### src/rtl/event_capture.sv
`default_nettype none
// ============================================================================
// Module      : event_capture
// Description : Probe sampler and masked trigger that builds {ts, id, probe}
//               event words for the event FIFO, with one-shot/continuous FSM.
// Revision    : 1.0 - initial release
// ============================================================================
module event_capture #(
    parameter int PROBE_W = 32,
    parameter int ID_W    = 8,
    parameter int TS_W    = 32
) (
    input  logic                          clk,
    input  logic                          rst,
    input  logic [PROBE_W-1:0]            probe,
    input  logic                          en,
    input  logic                          arm,
    input  logic [1:0]                    trig_mode,
    input  logic [PROBE_W-1:0]            trig_value,
    input  logic [PROBE_W-1:0]            trig_mask,
    input  logic                          clr_sticky,
    input  logic                          fifo_full,
    output logic                          evt_push,
    output logic [TS_W+ID_W+PROBE_W-1:0]  evt_wdata,
    output logic                          triggered_sticky,
    output logic                          fifo_overflow_sticky,
    output logic [1:0]                    state_o
);

    localparam int WORD_W = TS_W + ID_W + PROBE_W;

    typedef enum logic [1:0] {
        ST_IDLE  = 2'd0,
        ST_RUN   = 2'd1,
        ST_ARMED = 2'd2,
        ST_DONE  = 2'd3
    } state_t;

    state_t              state_q, state_d;
    logic [PROBE_W-1:0]  probe_q, probe_d;
    logic [PROBE_W-1:0]  prev_q, prev_d;
    logic                prev_vld_q, prev_vld_d;
    logic                arm_q, arm_d;
    logic [TS_W-1:0]     ts_q, ts_d;
    logic [ID_W-1:0]     id_q, id_d;
    logic                evt_push_q, evt_push_d;
    logic [WORD_W-1:0]   evt_wdata_q, evt_wdata_d;
    logic                trig_sticky_q, trig_sticky_d;
    logic                ovf_sticky_q, ovf_sticky_d;

    logic w_match_cur;
    logic w_match_prev;
    logic w_hit_raw;
    logic w_hit_qual;
    logic w_arm_rise;

    // Trigger evaluation on the registered sample pair (current, previous)
    always_comb begin
        w_match_cur  = ((probe_q ^ trig_value) & trig_mask) == '0;
        w_match_prev = ((prev_q  ^ trig_value) & trig_mask) == '0;
        w_hit_raw    = 1'b0;
        case (trig_mode)
            2'b00:   w_hit_raw = w_match_cur;
            2'b01:   w_hit_raw = prev_vld_q && (((probe_q ^ prev_q) & trig_mask) != '0);
            2'b10:   w_hit_raw = prev_vld_q && w_match_cur && !w_match_prev;
            2'b11:   w_hit_raw = prev_vld_q && ((probe_q & ~prev_q & trig_mask) != '0);
            default: w_hit_raw = 1'b0;
        endcase
        w_hit_qual = en && ((state_q == ST_RUN) || (state_q == ST_ARMED)) && w_hit_raw;
        w_arm_rise = arm && !arm_q;
    end

    always_comb begin
        state_d = state_q;
        if (!en) begin
            state_d = ST_IDLE;
        end else begin
            case (state_q)
                ST_IDLE:  state_d = arm ? ST_ARMED : ST_RUN;
                ST_RUN:   if (w_arm_rise) state_d = ST_ARMED;
                ST_ARMED: begin
                    if (w_hit_qual)  state_d = ST_DONE;
                    else if (!arm)   state_d = ST_RUN;
                end
                ST_DONE: begin
                    if (w_arm_rise)  state_d = ST_ARMED;
                    else if (!arm)   state_d = ST_RUN;
                end
                default:  state_d = ST_IDLE;
            endcase
        end
    end

    // Dropped hits still consume an id so that gaps expose FIFO overflow
    always_comb begin
        probe_d       = probe;
        prev_d        = probe_q;
        prev_vld_d    = (state_q != ST_IDLE);
        arm_d         = arm;
        ts_d          = (state_q == ST_IDLE) ? '0 : ts_q + TS_W'(1);
        id_d          = w_hit_qual ? id_q + ID_W'(1) : id_q;
        evt_push_d    = w_hit_qual && !fifo_full;
        evt_wdata_d   = evt_push_d ? {ts_q, id_q, probe_q} : evt_wdata_q;
        trig_sticky_d = trig_sticky_q;
        ovf_sticky_d  = ovf_sticky_q;
        if (clr_sticky) begin
            trig_sticky_d = 1'b0;
            ovf_sticky_d  = 1'b0;
        end
        if (w_hit_qual) begin
            trig_sticky_d = 1'b1;
        end
        if (w_hit_qual && fifo_full) begin
            ovf_sticky_d = 1'b1;
        end
    end

    always_ff @(posedge clk) begin
        if (rst) begin
            state_q       <= ST_IDLE;
            probe_q       <= '0;
            prev_q        <= '0;
            prev_vld_q    <= 1'b0;
            arm_q         <= 1'b0;
            ts_q          <= '0;
            id_q          <= '0;
            evt_push_q    <= 1'b0;
            evt_wdata_q   <= '0;
            trig_sticky_q <= 1'b0;
            ovf_sticky_q  <= 1'b0;
        end else begin
            state_q       <= state_d;
            probe_q       <= probe_d;
            prev_q        <= prev_d;
            prev_vld_q    <= prev_vld_d;
            arm_q         <= arm_d;
            ts_q          <= ts_d;
            id_q          <= id_d;
            evt_push_q    <= evt_push_d;
            evt_wdata_q   <= evt_wdata_d;
            trig_sticky_q <= trig_sticky_d;
            ovf_sticky_q  <= ovf_sticky_d;
        end
    end

    assign evt_push             = evt_push_q;
    assign evt_wdata            = evt_wdata_q;
    assign triggered_sticky     = trig_sticky_q;
    assign fifo_overflow_sticky = ovf_sticky_q;
    assign state_o              = state_q;

endmodule
`default_nettype wire
### config.mk
export PLATFORM = asap7
export DESIGN_NAME = event_capture
export DESIGN_NICKNAME = d
export VERILOG_FILES = /design/src/rtl/event_capture.sv
export SDC_FILE = /design/constraint.sdc
export NUM_CORES = 1
export LEC_CHECK = 0
export ABC_AREA = 1
export BUFFER_PORTS_ARGS = -buffer_cell BUFx2_ASAP7_75t_R
export CORE_MARGIN = 1
export CORE_UTILIZATION = 63
export CORNER = WC
export CTS_CLUSTER_SIZE = 10
export DETAILED_ROUTE_END_ITERATION = 16
export PLACE_DENSITY = 0.88
export REMOVE_ABC_BUFFERS = 1
export SLEW_MARGIN = 30
export SYNTH_ARGS = -nofsm -noshare
export SYNTH_HDL_FRONTEND = slang
export SYNTH_SLANG_ARGS = --single-unit
### constraint.sdc
# times in ps, capacitances in fF
create_clock -name clk -period 920 [get_ports clk]
set_input_delay 276 -clock clk [delete_from_list [all_inputs] [get_ports clk]]
set_output_delay 276 -clock clk [all_outputs]
set_load 2 [all_outputs]
After elaboration in Yosys (flattened, before gate mapping)
Cells that the tools add are included.
{"block": "classes", "bitwise_logic": 10, "mux": 10, "reduce_logical": 24, "eq_ne": 7, "n_addsub": 2}
{"operator": "32-bit bitwise AND", "n": 5}
{"operator": "32-bit bitwise XOR", "n": 3}
{"operator": "32-bit zero test", "n": 2}
{"operator": "32-bit nonzero test", "n": 2}
{"operator": "32-bit by 1-bit adder with 32-bit output (second input constant)", "n": 1}
{"operator": "32-bit NOT", "n": 1}
{"operator": "2-bit 2-to-1 mux", "n": 5}
{"operator": "1-bit logical AND", "n": 9}
{"operator": "8-bit by 1-bit adder with 8-bit output (second input constant)", "n": 1}
{"operator": "2-bit == test (second input constant)", "n": 4}
{"operator": "2-bit one-hot mux with 4 select lines", "n": 1}
{"operator": "2-bit nonzero test", "n": 3}
{"operator": "2-bit by 1-bit == test with 1-bit output (second input constant)", "n": 2}
{"operator": "2-bit zero test", "n": 2}
{"operator": "1-bit one-hot mux with 4 select lines", "n": 1}
{"operator": "2-bit OR reduction", "n": 2}
{"operator": "1-bit zero test", "n": 3}
{"operator": "1-bit 2-to-1 mux", "n": 3}
{"operator": "2-bit inequality test (second input constant)", "n": 1}
{"operator": "1-bit logical OR", "n": 1}
{"operator": "1-bit NOT", "n": 1}
{"block": "word_totals", "wordCells": 64, "in_bits": 104, "out_inout_bits": 77, "ff_bits": 183}

Longest topological paths before layout
Gate-level depths: netlist of run 1.
{"block": "depth", "depth_word": 9, "mapped_depth": 15, "mapped_depth_nobuf": 13}

Worst setup path after synthesis of run 1
No wires, ideal clock.
{"block": "synth_path", "path_kind": "input-to-reg", "startpoint": "in trig_mask[13]", "endpoint": "reg evt_wdata_q[37] (netlist: evt_wdata[37])", "arrival_ps": 614.9, "path_buffers": 2, "path_stages": 13, "t_required_ps": 890.1, "setup_time_ps": 29.9, "slack_ps": 275.3, "cell_sequence": "INVx1 -> OR3x1 -> NAND2x1 -> NOR2x1 -> NAND2x1 -> NOR2x1 -> AOI21x1 -> OAI21x1 -> NOR2x2 -> BUFx6f -> BUFx6f -> NAND3x1 -> AOI21x1"}
{"block": "synth_via", "elab_chain_cells": 7, "word_cells_on_any_way": 16, "cone_classes": "mux (1); bitwise (4); reduce/logical (11)"}
{"item": "start: declaration", "line_no": "20", "source": "input logic [PROBE_W-1:0] trig_mask,"}
{"item": "32-bit bitwise AND (on tied branches)", "line_no": "59, 60"}
{"item": "32-bit zero test (on tied branches)", "line_no": "59, 60"}
{"item": "1-bit logical AND / 1-bit zero test (equally long branches)", "line_no": "65", "source": "2'b10: w_hit_raw = prev_vld_q && w_match_cur && !w_match_prev;"}
{"item": "1-bit logical AND", "line_no": "65"}
{"item": "1-bit one-hot mux with 4 select lines (*)", "line_no": "62", "source": "case (trig_mode)"}
{"item": "1-bit logical AND (*)", "line_no": "69", "source": "w_hit_qual = en && ((state_q == ST_RUN) || (state_q == ST_ARMED)) && w_hit_raw;"}
{"item": "1-bit logical AND (*)", "line_no": "102", "source": "evt_push_d = w_hit_qual && !fifo_full;"}
{"item": "end signal: assignment", "line_no": "140", "source": "evt_wdata_q <= evt_wdata_d;"}
{"item": "end: declaration", "line_no": "47", "source": "logic [WORD_W-1:0] evt_wdata_q, evt_wdata_d;"}
Mark *: on every way between the ends. The rest lies on a longest branch, timed or not.
A chain may end at the register's enable or synchronous reset.

Final worst setup path of run 1
{"block": "layout_path", "startpoint": "in trig_value[2]", "endpoint": "reg evt_wdata_q[41] (netlist: evt_wdata[41])"}
{"block": "layout_via", "elab_chain_cells": 8, "word_cells_on_any_way": 12, "cone_classes": "mux (1); bitwise (4); reduce/logical (7)"}
{"item": "start: declaration", "line_no": "19", "source": "input logic [PROBE_W-1:0] trig_value,"}
{"item": "32-bit bitwise XOR (on tied branches)", "line_no": "59, 60"}
{"item": "32-bit bitwise AND (on tied branches)", "line_no": "59, 60"}
{"item": "32-bit zero test (on tied branches)", "line_no": "59, 60"}
{"item": "1-bit logical AND / 1-bit zero test (equally long branches)", "line_no": "65"}
{"item": "1-bit logical AND", "line_no": "65"}
{"item": "1-bit one-hot mux with 4 select lines (*)", "line_no": "62"}
{"item": "1-bit logical AND (*)", "line_no": "69"}
{"item": "1-bit logical AND (*)", "line_no": "102"}
Marks and branches as above.

==> results by group, run 1 <==
Worst hold path
  – HP Class: reg2reg

Floorplan
  – Ports: between 150 and 200
  – Chip Width: 18.4 um
  – Die height: 18.4 um
  – Core area: 264 um2
  – Starting Density: 63.8%
  – Row cnt: 60
  – Die area: 337 um2

Finish
  – Nets: 1,706
  – Number of diodes: 0
  – Area Overhead vs Synth: 12.4%
  – Share of cells above drive strength 1: 22.9%
  – Layout fillers: 1,337
  – Final core utilization: 71.7%

Timing
  – Fin crit period: 672 ps
  – Final worst setup slack: roughly 250 ps
  – Fmax: 1.49 GHz
  – Max-slew violation count: 0
  – Layout Skew: between 10 and 15 ps
  – Final TNS setup: 0 ps
  – Slew headroom: 32.8%
  – Final worst-path cycle share: 73.1%
  – RSZ-0062 raised after global routing: false
  – Worst-Margin Slew: 215 ps
  – Final Hold Fails: 0
  – Final setup vio count: 0
  – Hold slack: about 79 ps

Critical path
  – Data arrival time of the worst path: roughly 760 ps
  – Slowest CP cell: BUFx5
  – Crit path buffers/inverters: 4
  – Worst setup EP type: flip-flop
  – CP Data Required Time: slightly above 1000 ps
  – CP Class: in2reg
  – Top delay family on crit path: simple AND/OR/NAND/NOR gates
  – Crit-path cells: BUFx2 > INVx1 > NAND2x1 > AOI21x1 > NOR2x1 > NAND2x1 > INVx1 > NAND2x1 > NOR2x1 > NAND2x1 > OAI21x1 > NAND2x2 > BUFx5 > OAI21x1 > AOI21x1
  – CP peak stage delay: 89 ps
  – Worst Path Max Fanout: 25
  – Most common cell on crit path: NAND2x1
  – Startpoint types: input pin

Status
  – Status: completed

Synth
  – Synth Instances: 1,441
  – Post-synthesis sequential area ratio: 31.7%
  – Yosys warns: 1
  – Ys flop type: DFFHQNx1
  – Ys async rst share: 0%
  – Netlist Area Pre-Place: between 150 and 200 um2
  – Synth cell types: 30
  – Synth Register Bits: 183
  – Post-Syn Area per Cell: 0.117 um2

CTS
  – Num CTS Buffers: 17
  – Clock-pin slew on the worst setup and hold paths: just over 30 ps
  – Clock root cell: BUFx4
  – CTS H-Tree Depth: 4
  – # clock sinks: 183
  – Post-CTS Resized: 0
  – Worst skew pair latency: 130 ps
  – CTS tree: built
  – Post-CTS Hold Buffers: 0
  – CTS Buffer Depth: 2
  – Post-CTS Setup Inserts: 0

Placement
  – DP Worst Slack: 132 ps
  – Hpwl dp: ~2.7 mm
  – Buffers on Ports: 180
  – Final GP Congestion: 0.633

Pwr
  – Worst VDD drop: 1.56 mV
  – Int Pwr: 0.298 mW
  – Psw: around 0.12 mW
  – Leakage: 2160 nW
  – Comb power frac: 15.2%
  – Sw frac: 29.2%
  – Pwr Density: 2240 nW/um2
  – Sequential group share of total power: 45.5%
  – Clk network pwr share: approximately 39%
  – Power Total: 0.425 mW

Route
  – 1st-iter DRT viols: 124
  – Routed WL per cell: between 2 and 2.5 um
  – M3 wire length: approximately 1.7 mm
  – Vias per inst: 6.91
  – DR vias: 12,000
  – DR pass1 iterations: 4
  – Residual DRC: 0
  – M4 Wirelength: 349 um
  – M2 Routed Length: 1.21 mm
  – WL final: 3.47 mm
  – Routed Antenna Nets: 0

GRT
  – GRT Total Usage: 12.4%
  – Largest net degree at the start of global routing: 54
  – Total congestion overflow: 0
  – First-pass GRT wire length: about 5.5 mm
  – Vias in the first global route: 11,400

Job
  – Max_cap viols: 0
## metal layers
metal	global-route usage (%)	share of wire, %	vias to the layer above
M7	0	0	-
M6	0	0	0
M5	4.77	5.7	2
M4	3.33	10	152
M3	25.6	49	652
M2	26.9	35	6359
M1	-	-	4820
## power by group through the flow
| stage | Clock [mW] | Sequential [mW] | Combinational (mW) |
|---|---|---|---|
| 2_1_floorplan | 0 | 0.199 | 0.0427 |
| 3_3_place_gp | 0 | 0.200 | 0.0633 |
| 3_5_place_dp | 0 | 0.200 | 0.0639 |
| 4_1_cts | 0.168 | 0.193 | 0.0643 |
| 5_1_grt | 0.173 | 0.193 | 0.0676 |
| 6_report | 0.167 | 0.193 | 0.0646 |
## sequential cells by signal (all words and copies together), names as in the netlist, 2 cells and up
| name | cells |
|---|---|
| prev_d | 32 |
| state_o | 2 |
| prev_q | 32 |
| id_q | 8 |
| evt_wdata | 72 |
| ts_q | 32 |
## layout by cell type, fill, tap and decap left out, types with 6 or more instances in the layout
master,synthesis,routed
AND2x2,77,77
AND3x1,50,50
AO21x1,10,10
AOI21x1,139,139
BUFx10,0,16
BUFx2,36,181
BUFx5,0,6
DFFHQNx1,183,183
INVx1,257,255
INVx2,17,18
NAND2x1,187,187
NAND3x1,96,96
NOR2x1,166,166
OA21x2,22,22
OAI21x1,111,111
OR2x2,6,6
OR3x1,31,31
XOR2x2,11,11
## final cells by class
cell class	instances	area, um2	share of cell area [%]
clock inverters	11	2.97	1.57
flip-flops and latches	183	53.4	28.2
well taps	120	3.50	1.85
multi-input cells	930	97.9	51.7
repair buffers	196	14.9	7.89
clock buffers	20	4.36	2.30
inverters	274	12.3	6.49
## cells in the mapped netlist (22+ instances only)
cell type	number	share of area, %
AND2x2	77	4.0
AND3x1	50	2.6
AOI21x1	139	9.6
BUFx2	36	1.6
DFFHQNx1	183	32
INVx1	257	6.7
NAND2x1	187	9.7
NAND3x1	96	9.1
NOR2x1	166	8.6
OA21x2	22	1.3
OAI21x1	111	7.7
OR3x1	31	1.6
## worst paths after layout
check                                                   to                  from  depth (start not counted)  slack [ps]
worst max-delay path            evt_wdata[41]$_SDFFE_PP0P_         trig_value[2]                         15         248
worst max register to register  evt_wdata[41]$_SDFFE_PP0P_  prev_d[2]$_SDFF_PP0_                         14         296
worst min-delay path                   ts_q[28]$_SDFF_PP0_   ts_q[28]$_SDFF_PP0_                          1          79
worst min register to register         ts_q[28]$_SDFF_PP0_   ts_q[28]$_SDFF_PP0_                          1          79
## kinds of logic after synthesis
group / count (synthesis) / share of synthesized area (%)
flip-flops: 183 / 31.7
buffers and inverters: 328 / 10.2
AND/OR/NAND/NOR: 629 / 37.2
XOR/XNOR: 13 / 1.24
AO/OA/AOI/OAI: 288 / 19.7
## stage by stage
step                      area, um2  std cells
after floorplan                 164       1387
after global placement          182       1701
after detailed placement        182       1701
after CTS                       189       1732
after global routing            189       1734
final                           189       1734
Power figures use the tool's default switching activity.
==> run 2, diff against run 1 <==
--- a/config.mk
+++ b/config.mk
@@ -8,11 +8,11 @@
 export ABC_AREA = 1
 export BUFFER_PORTS_ARGS = -buffer_cell BUFx2_ASAP7_75t_R
 export CORE_MARGIN = 1
-export CORE_UTILIZATION = 63
+export CORE_UTILIZATION = 53
 export CORNER = WC
 export CTS_CLUSTER_SIZE = 10
 export DETAILED_ROUTE_END_ITERATION = 16
-export PLACE_DENSITY = 0.88
+export PLACE_DENSITY = 0.79
 export REMOVE_ABC_BUFFERS = 1
 export SLEW_MARGIN = 30
 export SYNTH_ARGS = -nofsm -noshare
==> constraint.sdc (replaced) <==
# times in ps, capacitances in fF
create_clock -name clk -period 610 [get_ports clk]
set_input_delay 183 -clock clk [delete_from_list [all_inputs] [get_ports clk]]
set_output_delay 183 -clock clk [all_outputs]
set_load 2 [all_outputs]
==> run 2 against run 1 <==
Net effect: utilization decreased by 9.8 points; sequential share of layout area down 0.51 points; worst setup slack got worse by 180 ps; non-clock buffer count rose by 35; largest cell class unchanged; critical path depth fell by 1; design area is 1.8% higher; largest power group unchanged; die area increased by 17%; combinational power up 55%; sequential power increased by 51%; clock power grew 41%; power rose by 48%; clock skew shrank 1.5 ps.
==> results by group, run 2 (synthesis results as in run 1) <==
Status
  – Status: completed

CTS
  – Clock root cell: BUFx4
  – CTS tree: built
  – CTS Buffer Depth: 2
  – Post-CTS Resized: 0
  – Clock-pin slew on the worst setup and hold paths: 27 ps
  – Num CTS Buffers: 17
  – Post-CTS Setup Inserts: 0
  – CTS H-Tree Depth: 4
  – Post-CTS Hold Buffers: 0
  – # clock sinks: 183
  – Worst skew pair latency: ~130 ps

Finish
  – Nets: 1,741
  – Final core utilization: 61.8%
  – Max reg flops: 72
  – Commonest non-fill, non-tap cell in the layout: INVx1
  – Area Overhead vs Synth: 14.4%
  – Share of cells above drive strength 1: 24.5%
  – Number of diodes: 0
  – Most frequent cells in the layout: INVx1 (255), BUFx2 (202), NAND2x1 (187)

Critical path
  – Crit-path cells: INVx1 > NAND2x1 > AOI21x1 > NOR2x1 > NAND2x1 > INVx1 > NAND2x1 > NOR2x1 > NAND2x1 > OAI21x1 > NAND2x2 > BUFx6f > OAI21x1 > AOI21x1
  – Slowest CP cell: DFFHQNx1
  – Data arrival time of the worst path: around 640 ps
  – Worst r2r dst: evt_wdata[7]$_SDFFE_PP0P_
  – Worst setup EP type: flip-flop
  – Top delay family on crit path: simple AND/OR/NAND/NOR gates
  – R2r setup slk: 67 ps
  – Startpoint types: flip-flop
  – Crit path from: prev_d[2]$_SDFF_PP0_
  – Crit path buffers/inverters: 3
  – R2R cell count: 14
  – CP Class: reg2reg
  – Most common cell on crit path: NAND2x1
  – Reg2Reg Launch Point: prev_d[2]$_SDFF_PP0_
  – CP peak stage delay: 111 ps
  – CP Data Required Time: a little over 700 ps
  – Worst Path Max Fanout: 26

Route
  – Routed Antenna Nets: 0
  – DR vias: 11,900
  – Routed WL per cell: 1.99 um
  – Residual DRC: 0
  – WL final: 3.55 mm
  – 1st-iter DRT viols: 173
  – Vias per inst: 6.68
  – DR pass1 iterations: 5

Timing
  – Fmax: 1.84 GHz
  – Worst-Margin Slew: ~200 ps
  – Final worst-path cycle share: about nine tenths
  – Final TNS setup: 0 ps
  – Max-slew violation count: 0
  – RSZ-0062 raised after global routing: false
  – Layout Skew: 9.46 ps
  – Final setup vio count: 0
  – Fin crit period: 543 ps
  – Final worst setup slack: about 67 ps
  – Hold slack: 78.4 ps
  – Final Hold Fails: 0
  – Slew headroom: between 30% and 40%

Placement
  – Final GP Congestion: 0.596
  – DP Worst Slack: -5.92 ps
  – Hpwl dp: 2.83 mm
  – Buffers on Ports: 180

Floorplan
  – Ports: 181
  – Chip Width: 19.8 um
  – Starting Density: a little over half
  – Row cnt: 65
  – Die height: 19.8 um
  – Die area: 393 um2
  – Core area: approximately 310 um2

Job
  – Max_cap viols: 0

Worst hold path
  – HP Start: ts_q[28]$_SDFF_PP0_
  – HP Class: reg2reg
  – Hold Path Sink: ts_q[28]$_SDFF_PP0_
  – Hold Path Depth: 1

Pwr
  – Pwr Density: 3250 nW/um2
  – Worst VDD drop: roughly 1.5 mV
  – Power Total: 0.627 mW
  – Leakage: approximately 2200 nW

GRT
  – Total congestion overflow: 0
  – First-pass GRT wire length: 5.48 mm
  – Largest net degree at the start of global routing: 55
  – Vias in the first global route: 11,300
  – GRT Total Usage: 11.1%
## run 2: worst register-to-register path: stages (launching register included)
cell and delay (ps):
DFFHQNx1 111, INVx1 44, NAND2x1 22, AOI21x1 26
NOR2x1 26, NAND2x1 28, INVx1 18, NAND2x1 23
NOR2x1 20, NAND2x1 24, OAI21x1 22, NAND2x2 31
BUFx6f 61, OAI21x1 38, AOI21x1 21
## run 2: per-stage QoR
step           cell area, um2  instances
6_report                  193       1780
5_1_grt                   193       1780
4_1_cts                   192       1778
3_5_place_dp              185       1746
3_3_place_gp              185       1746
2_1_floorplan             164       1387
## run 2: metal layers
metal	track usage [%]	share of wire, %	routed length [um]
M3	22.4	48	1710
M2	24.0	36	1280
M4	3.46	10	355
M6	0	0	0
M7	0	0	0
M5	4.22	5.7	201
## run 2: final cells by class
type                    count  area, um2
flip-flops and latches    183       53.4
fillers                  1695        119
repair buffers            231       18.3
inverters                 274       12.3
clock buffers              20       3.89
multi-input cells         930       97.9
well taps                 130       3.79
clock inverters            12       3.22
## run 2: report_power, final
| group | internal (mW) | switching [mW] |
|---|---|---|
| Combinational | 0.0384 | 0.0599 |
| Sequential | 0.284 | 0.00727 |
| Clock | 0.116 | 0.120 |
| Total | 0.438 | 0.187 |
## run 2: how the worst max path moves through the flow
stage	endpoint	cells after the start
floorplan	evt_push$_SDFF_PP0_	2
global placement	evt_wdata[65]$_SDFFE_PP0P_	15
CTS	evt_wdata[65]$_SDFFE_PP0P_	14
detailed placement	evt_wdata[65]$_SDFFE_PP0P_	15
global route	evt_wdata[40]$_SDFFE_PP0P_	14
finish	evt_wdata[7]$_SDFFE_PP0P_	14
==> run 3, diff against run 2 <==
--- a/config.mk
+++ b/config.mk
@@ -8,11 +8,11 @@
 export ABC_AREA = 1
 export BUFFER_PORTS_ARGS = -buffer_cell BUFx2_ASAP7_75t_R
 export CORE_MARGIN = 1
-export CORE_UTILIZATION = 53
+export CORE_UTILIZATION = 59
 export CORNER = WC
 export CTS_CLUSTER_SIZE = 10
 export DETAILED_ROUTE_END_ITERATION = 16
-export PLACE_DENSITY = 0.79
+export PLACE_DENSITY = 0.83
 export REMOVE_ABC_BUFFERS = 1
 export SLEW_MARGIN = 30
 export SYNTH_ARGS = -nofsm -noshare
==> constraint.sdc (replaced) <==
# times in ps, capacitances in fF
create_clock -name clk -period 590 [get_ports clk]
set_input_delay 177 -clock clk [delete_from_list [all_inputs] [get_ports clk]]
set_output_delay 177 -clock clk [all_outputs]
set_load 2 [all_outputs]
==> run 3 against run 2 <==
Net effect: worst setup slack worse by 22 ps; largest power group unchanged; largest cell class unchanged; global-route usage is 1.1 points higher; wire length is 0.31% lower; power is 10% higher.
==> results by group, run 3 (synthesis results as in run 1) <==
Timing
  – Final worst setup slack: 44.4 ps
  – Final Hold Fails: 0
  – RSZ-0062 raised after global routing: false
  – Max-slew violation count: 0
  – Fin crit period: 546 ps
  – Worst-Margin Slew: around 200 ps
  – Layout Skew: between 10 and 15 ps
  – Fmax: about 1.8 GHz
  – Final worst-path cycle share: 92.5%
  – Final setup vio count: 0
  – Slew headroom: 37.5%

Critical path
  – R2R cell count: 14
  – R2r setup slk: around 44 ps
  – Worst r2r dst: evt_wdata[42]$_SDFFE_PP0P_
  – CP Data Required Time: around 700 ps
  – Worst setup EP type: flip-flop
  – Crit path from: prev_d[13]$_SDFF_PP0_
  – Startpoint types: flip-flop
  – Data arrival time of the worst path: 647 ps
  – Reg2Reg Launch Point: prev_d[13]$_SDFF_PP0_
  – CP Class: reg2reg
  – Worst Path Max Fanout: 23
  – CP Capture Point: evt_wdata[42]$_SDFFE_PP0P_

Route
  – DR pass1 iterations: 4
  – WL final: 3.54 mm
  – Vias per inst: a little under 7
  – DR vias: 12,200
  – M3 wire length: roughly 1.7 mm
  – Routed WL per cell: 1.95 um
  – M4 Wirelength: 336 um
  – Routed Antenna Nets: 0
  – Residual DRC: 0
  – M2 Routed Length: 1.25 mm
  – 1st-iter DRT viols: between 200 and 250

CTS
  – CTS tree: built
  – Num CTS Buffers: 17
  – CTS Buffer Depth: 2
  – Clock-pin slew on the worst setup and hold paths: 27 ps
  – Worst skew pair latency: 133 ps
  – # clock sinks: 183
  – Post-CTS Setup Inserts: 0
  – Post-CTS Resized: 0
  – Post-CTS Hold Buffers: 0
  – CTS H-Tree Depth: 4
  – Clock root cell: BUFx4

Floorplan
  – Ports: 181
  – Row cnt: 62
  – Core area: about 280 um2
  – Die area: ~360 um2
  – Starting Density: 59.7%
  – Chip Width: roughly 19 um
  – Die height: 18.9 um

Pwr
  – Worst VDD drop: 2.17 mV
  – Pwr Density: approximately 3600 nW/um2
  – Power Total: around 0.69 mW
  – Leakage: 2310 nW

Finish
  – Area Overhead vs Synth: 15.8%
  – Share of cells above drive strength 1: 26.3%
  – Layout fillers: 1,509
  – Cell area after layout: 195 um2
  – Most frequent cells in the layout: INVx1 (255), BUFx2 (238), NAND2x1 (187)
  – Commonest non-fill, non-tap cell in the layout: INVx1
  – Nets: 1,783
  – Number of diodes: 0
  – Max reg flops: 72

GRT
  – Largest net degree at the start of global routing: 50
  – Vias in the first global route: 11,600
  – First-pass GRT wire length: 5.58 mm
  – GRT Total Usage: 12.2%
  – Total congestion overflow: 0

Placement
  – Buffers on Ports: 180
  – Hpwl dp: 2.86 mm
  – Placed inst area: approximately 190 um2
  – DP Worst Slack: -22.8 ps
  – Final GP Congestion: 0.604

Job
  – Max_cap viols: 0

Worst hold path
  – HP Class: in2reg

Status
  – Status: completed
run 3: cell count changes in the layout (fill, tap and decap cells not counted), sizes merged:
cell     change
CKINVDC      -9
BUF         +48
INV          +1
run 3: critical path, cell delays in order (launching register included):
cell,delay (ps)
DFFHQNx1,104
INVx1,48
NAND2x1,24
AOI21x1,21
NOR2x1,26
NAND2x1,30
INVx1,20
NAND2x1,23
NOR2x1,19
NAND2x1,23
OAI21x1,22
NAND2x2,36
BUFx6f,56
OAI21x1,28
AOI21x1,21
run 3: cell type report:
class                      instances  area, um2  share of cell area (%)
clock buffer                      26       6.07                    3.11
clock inverter                     4      0.408                   0.209
inverter                         274       12.3                    6.30
multi-input combinational        930       97.9                    50.2
sequential                       183       53.4                    27.3
tap                              124       3.62                    1.85
timing repair buffer             273       21.5                    11.0
run 3: routing by layer:
layer  vias up  GRT usage (%)
M5           2           5.29
M2        6476           25.6
M7           -              0
M6           0              0
M3         613           24.9
M1        4973              -
M4         140           3.71
run 3: worst min path at each step:
stage                        start                    end  depth (start not counted)
6_report                 probe[31]  prev_d[31]$_SDFF_PP0_                          2
3_5_place_dp   ts_q[28]$_SDFF_PP0_    ts_q[28]$_SDFF_PP0_                          1
3_3_place_gp   ts_q[28]$_SDFF_PP0_    ts_q[28]$_SDFF_PP0_                          1
5_1_grt                   probe[7]   prev_d[7]$_SDFF_PP0_                          2
4_1_cts                  probe[17]  prev_d[17]$_SDFF_PP0_                          2
2_1_floorplan  ts_q[28]$_SDFF_PP0_    ts_q[28]$_SDFF_PP0_                          1
run 3: stage by stage:
stage | setup TNS, ps | utilization (%) | instances | hold slack, ps
finish | 0 | 69.2 | 1814 | 76.2
detailed placement | -1462 | 66.8 | 1782 | 78.5
CTS | 0 | 69.1 | 1812 | 71.5
global placement | -996 | 66.8 | 1782 | 77.7
floorplan | -18923 | - | 1387 | 75.6
global route | 0 | 69.2 | 1814 | 65.7
run 3: report_power, final:
part | internal [mW] | switching (mW)
Combinational | 0.0424 | 0.0629
Sequential | 0.293 | 0.00734
Clock | 0.175 | 0.109
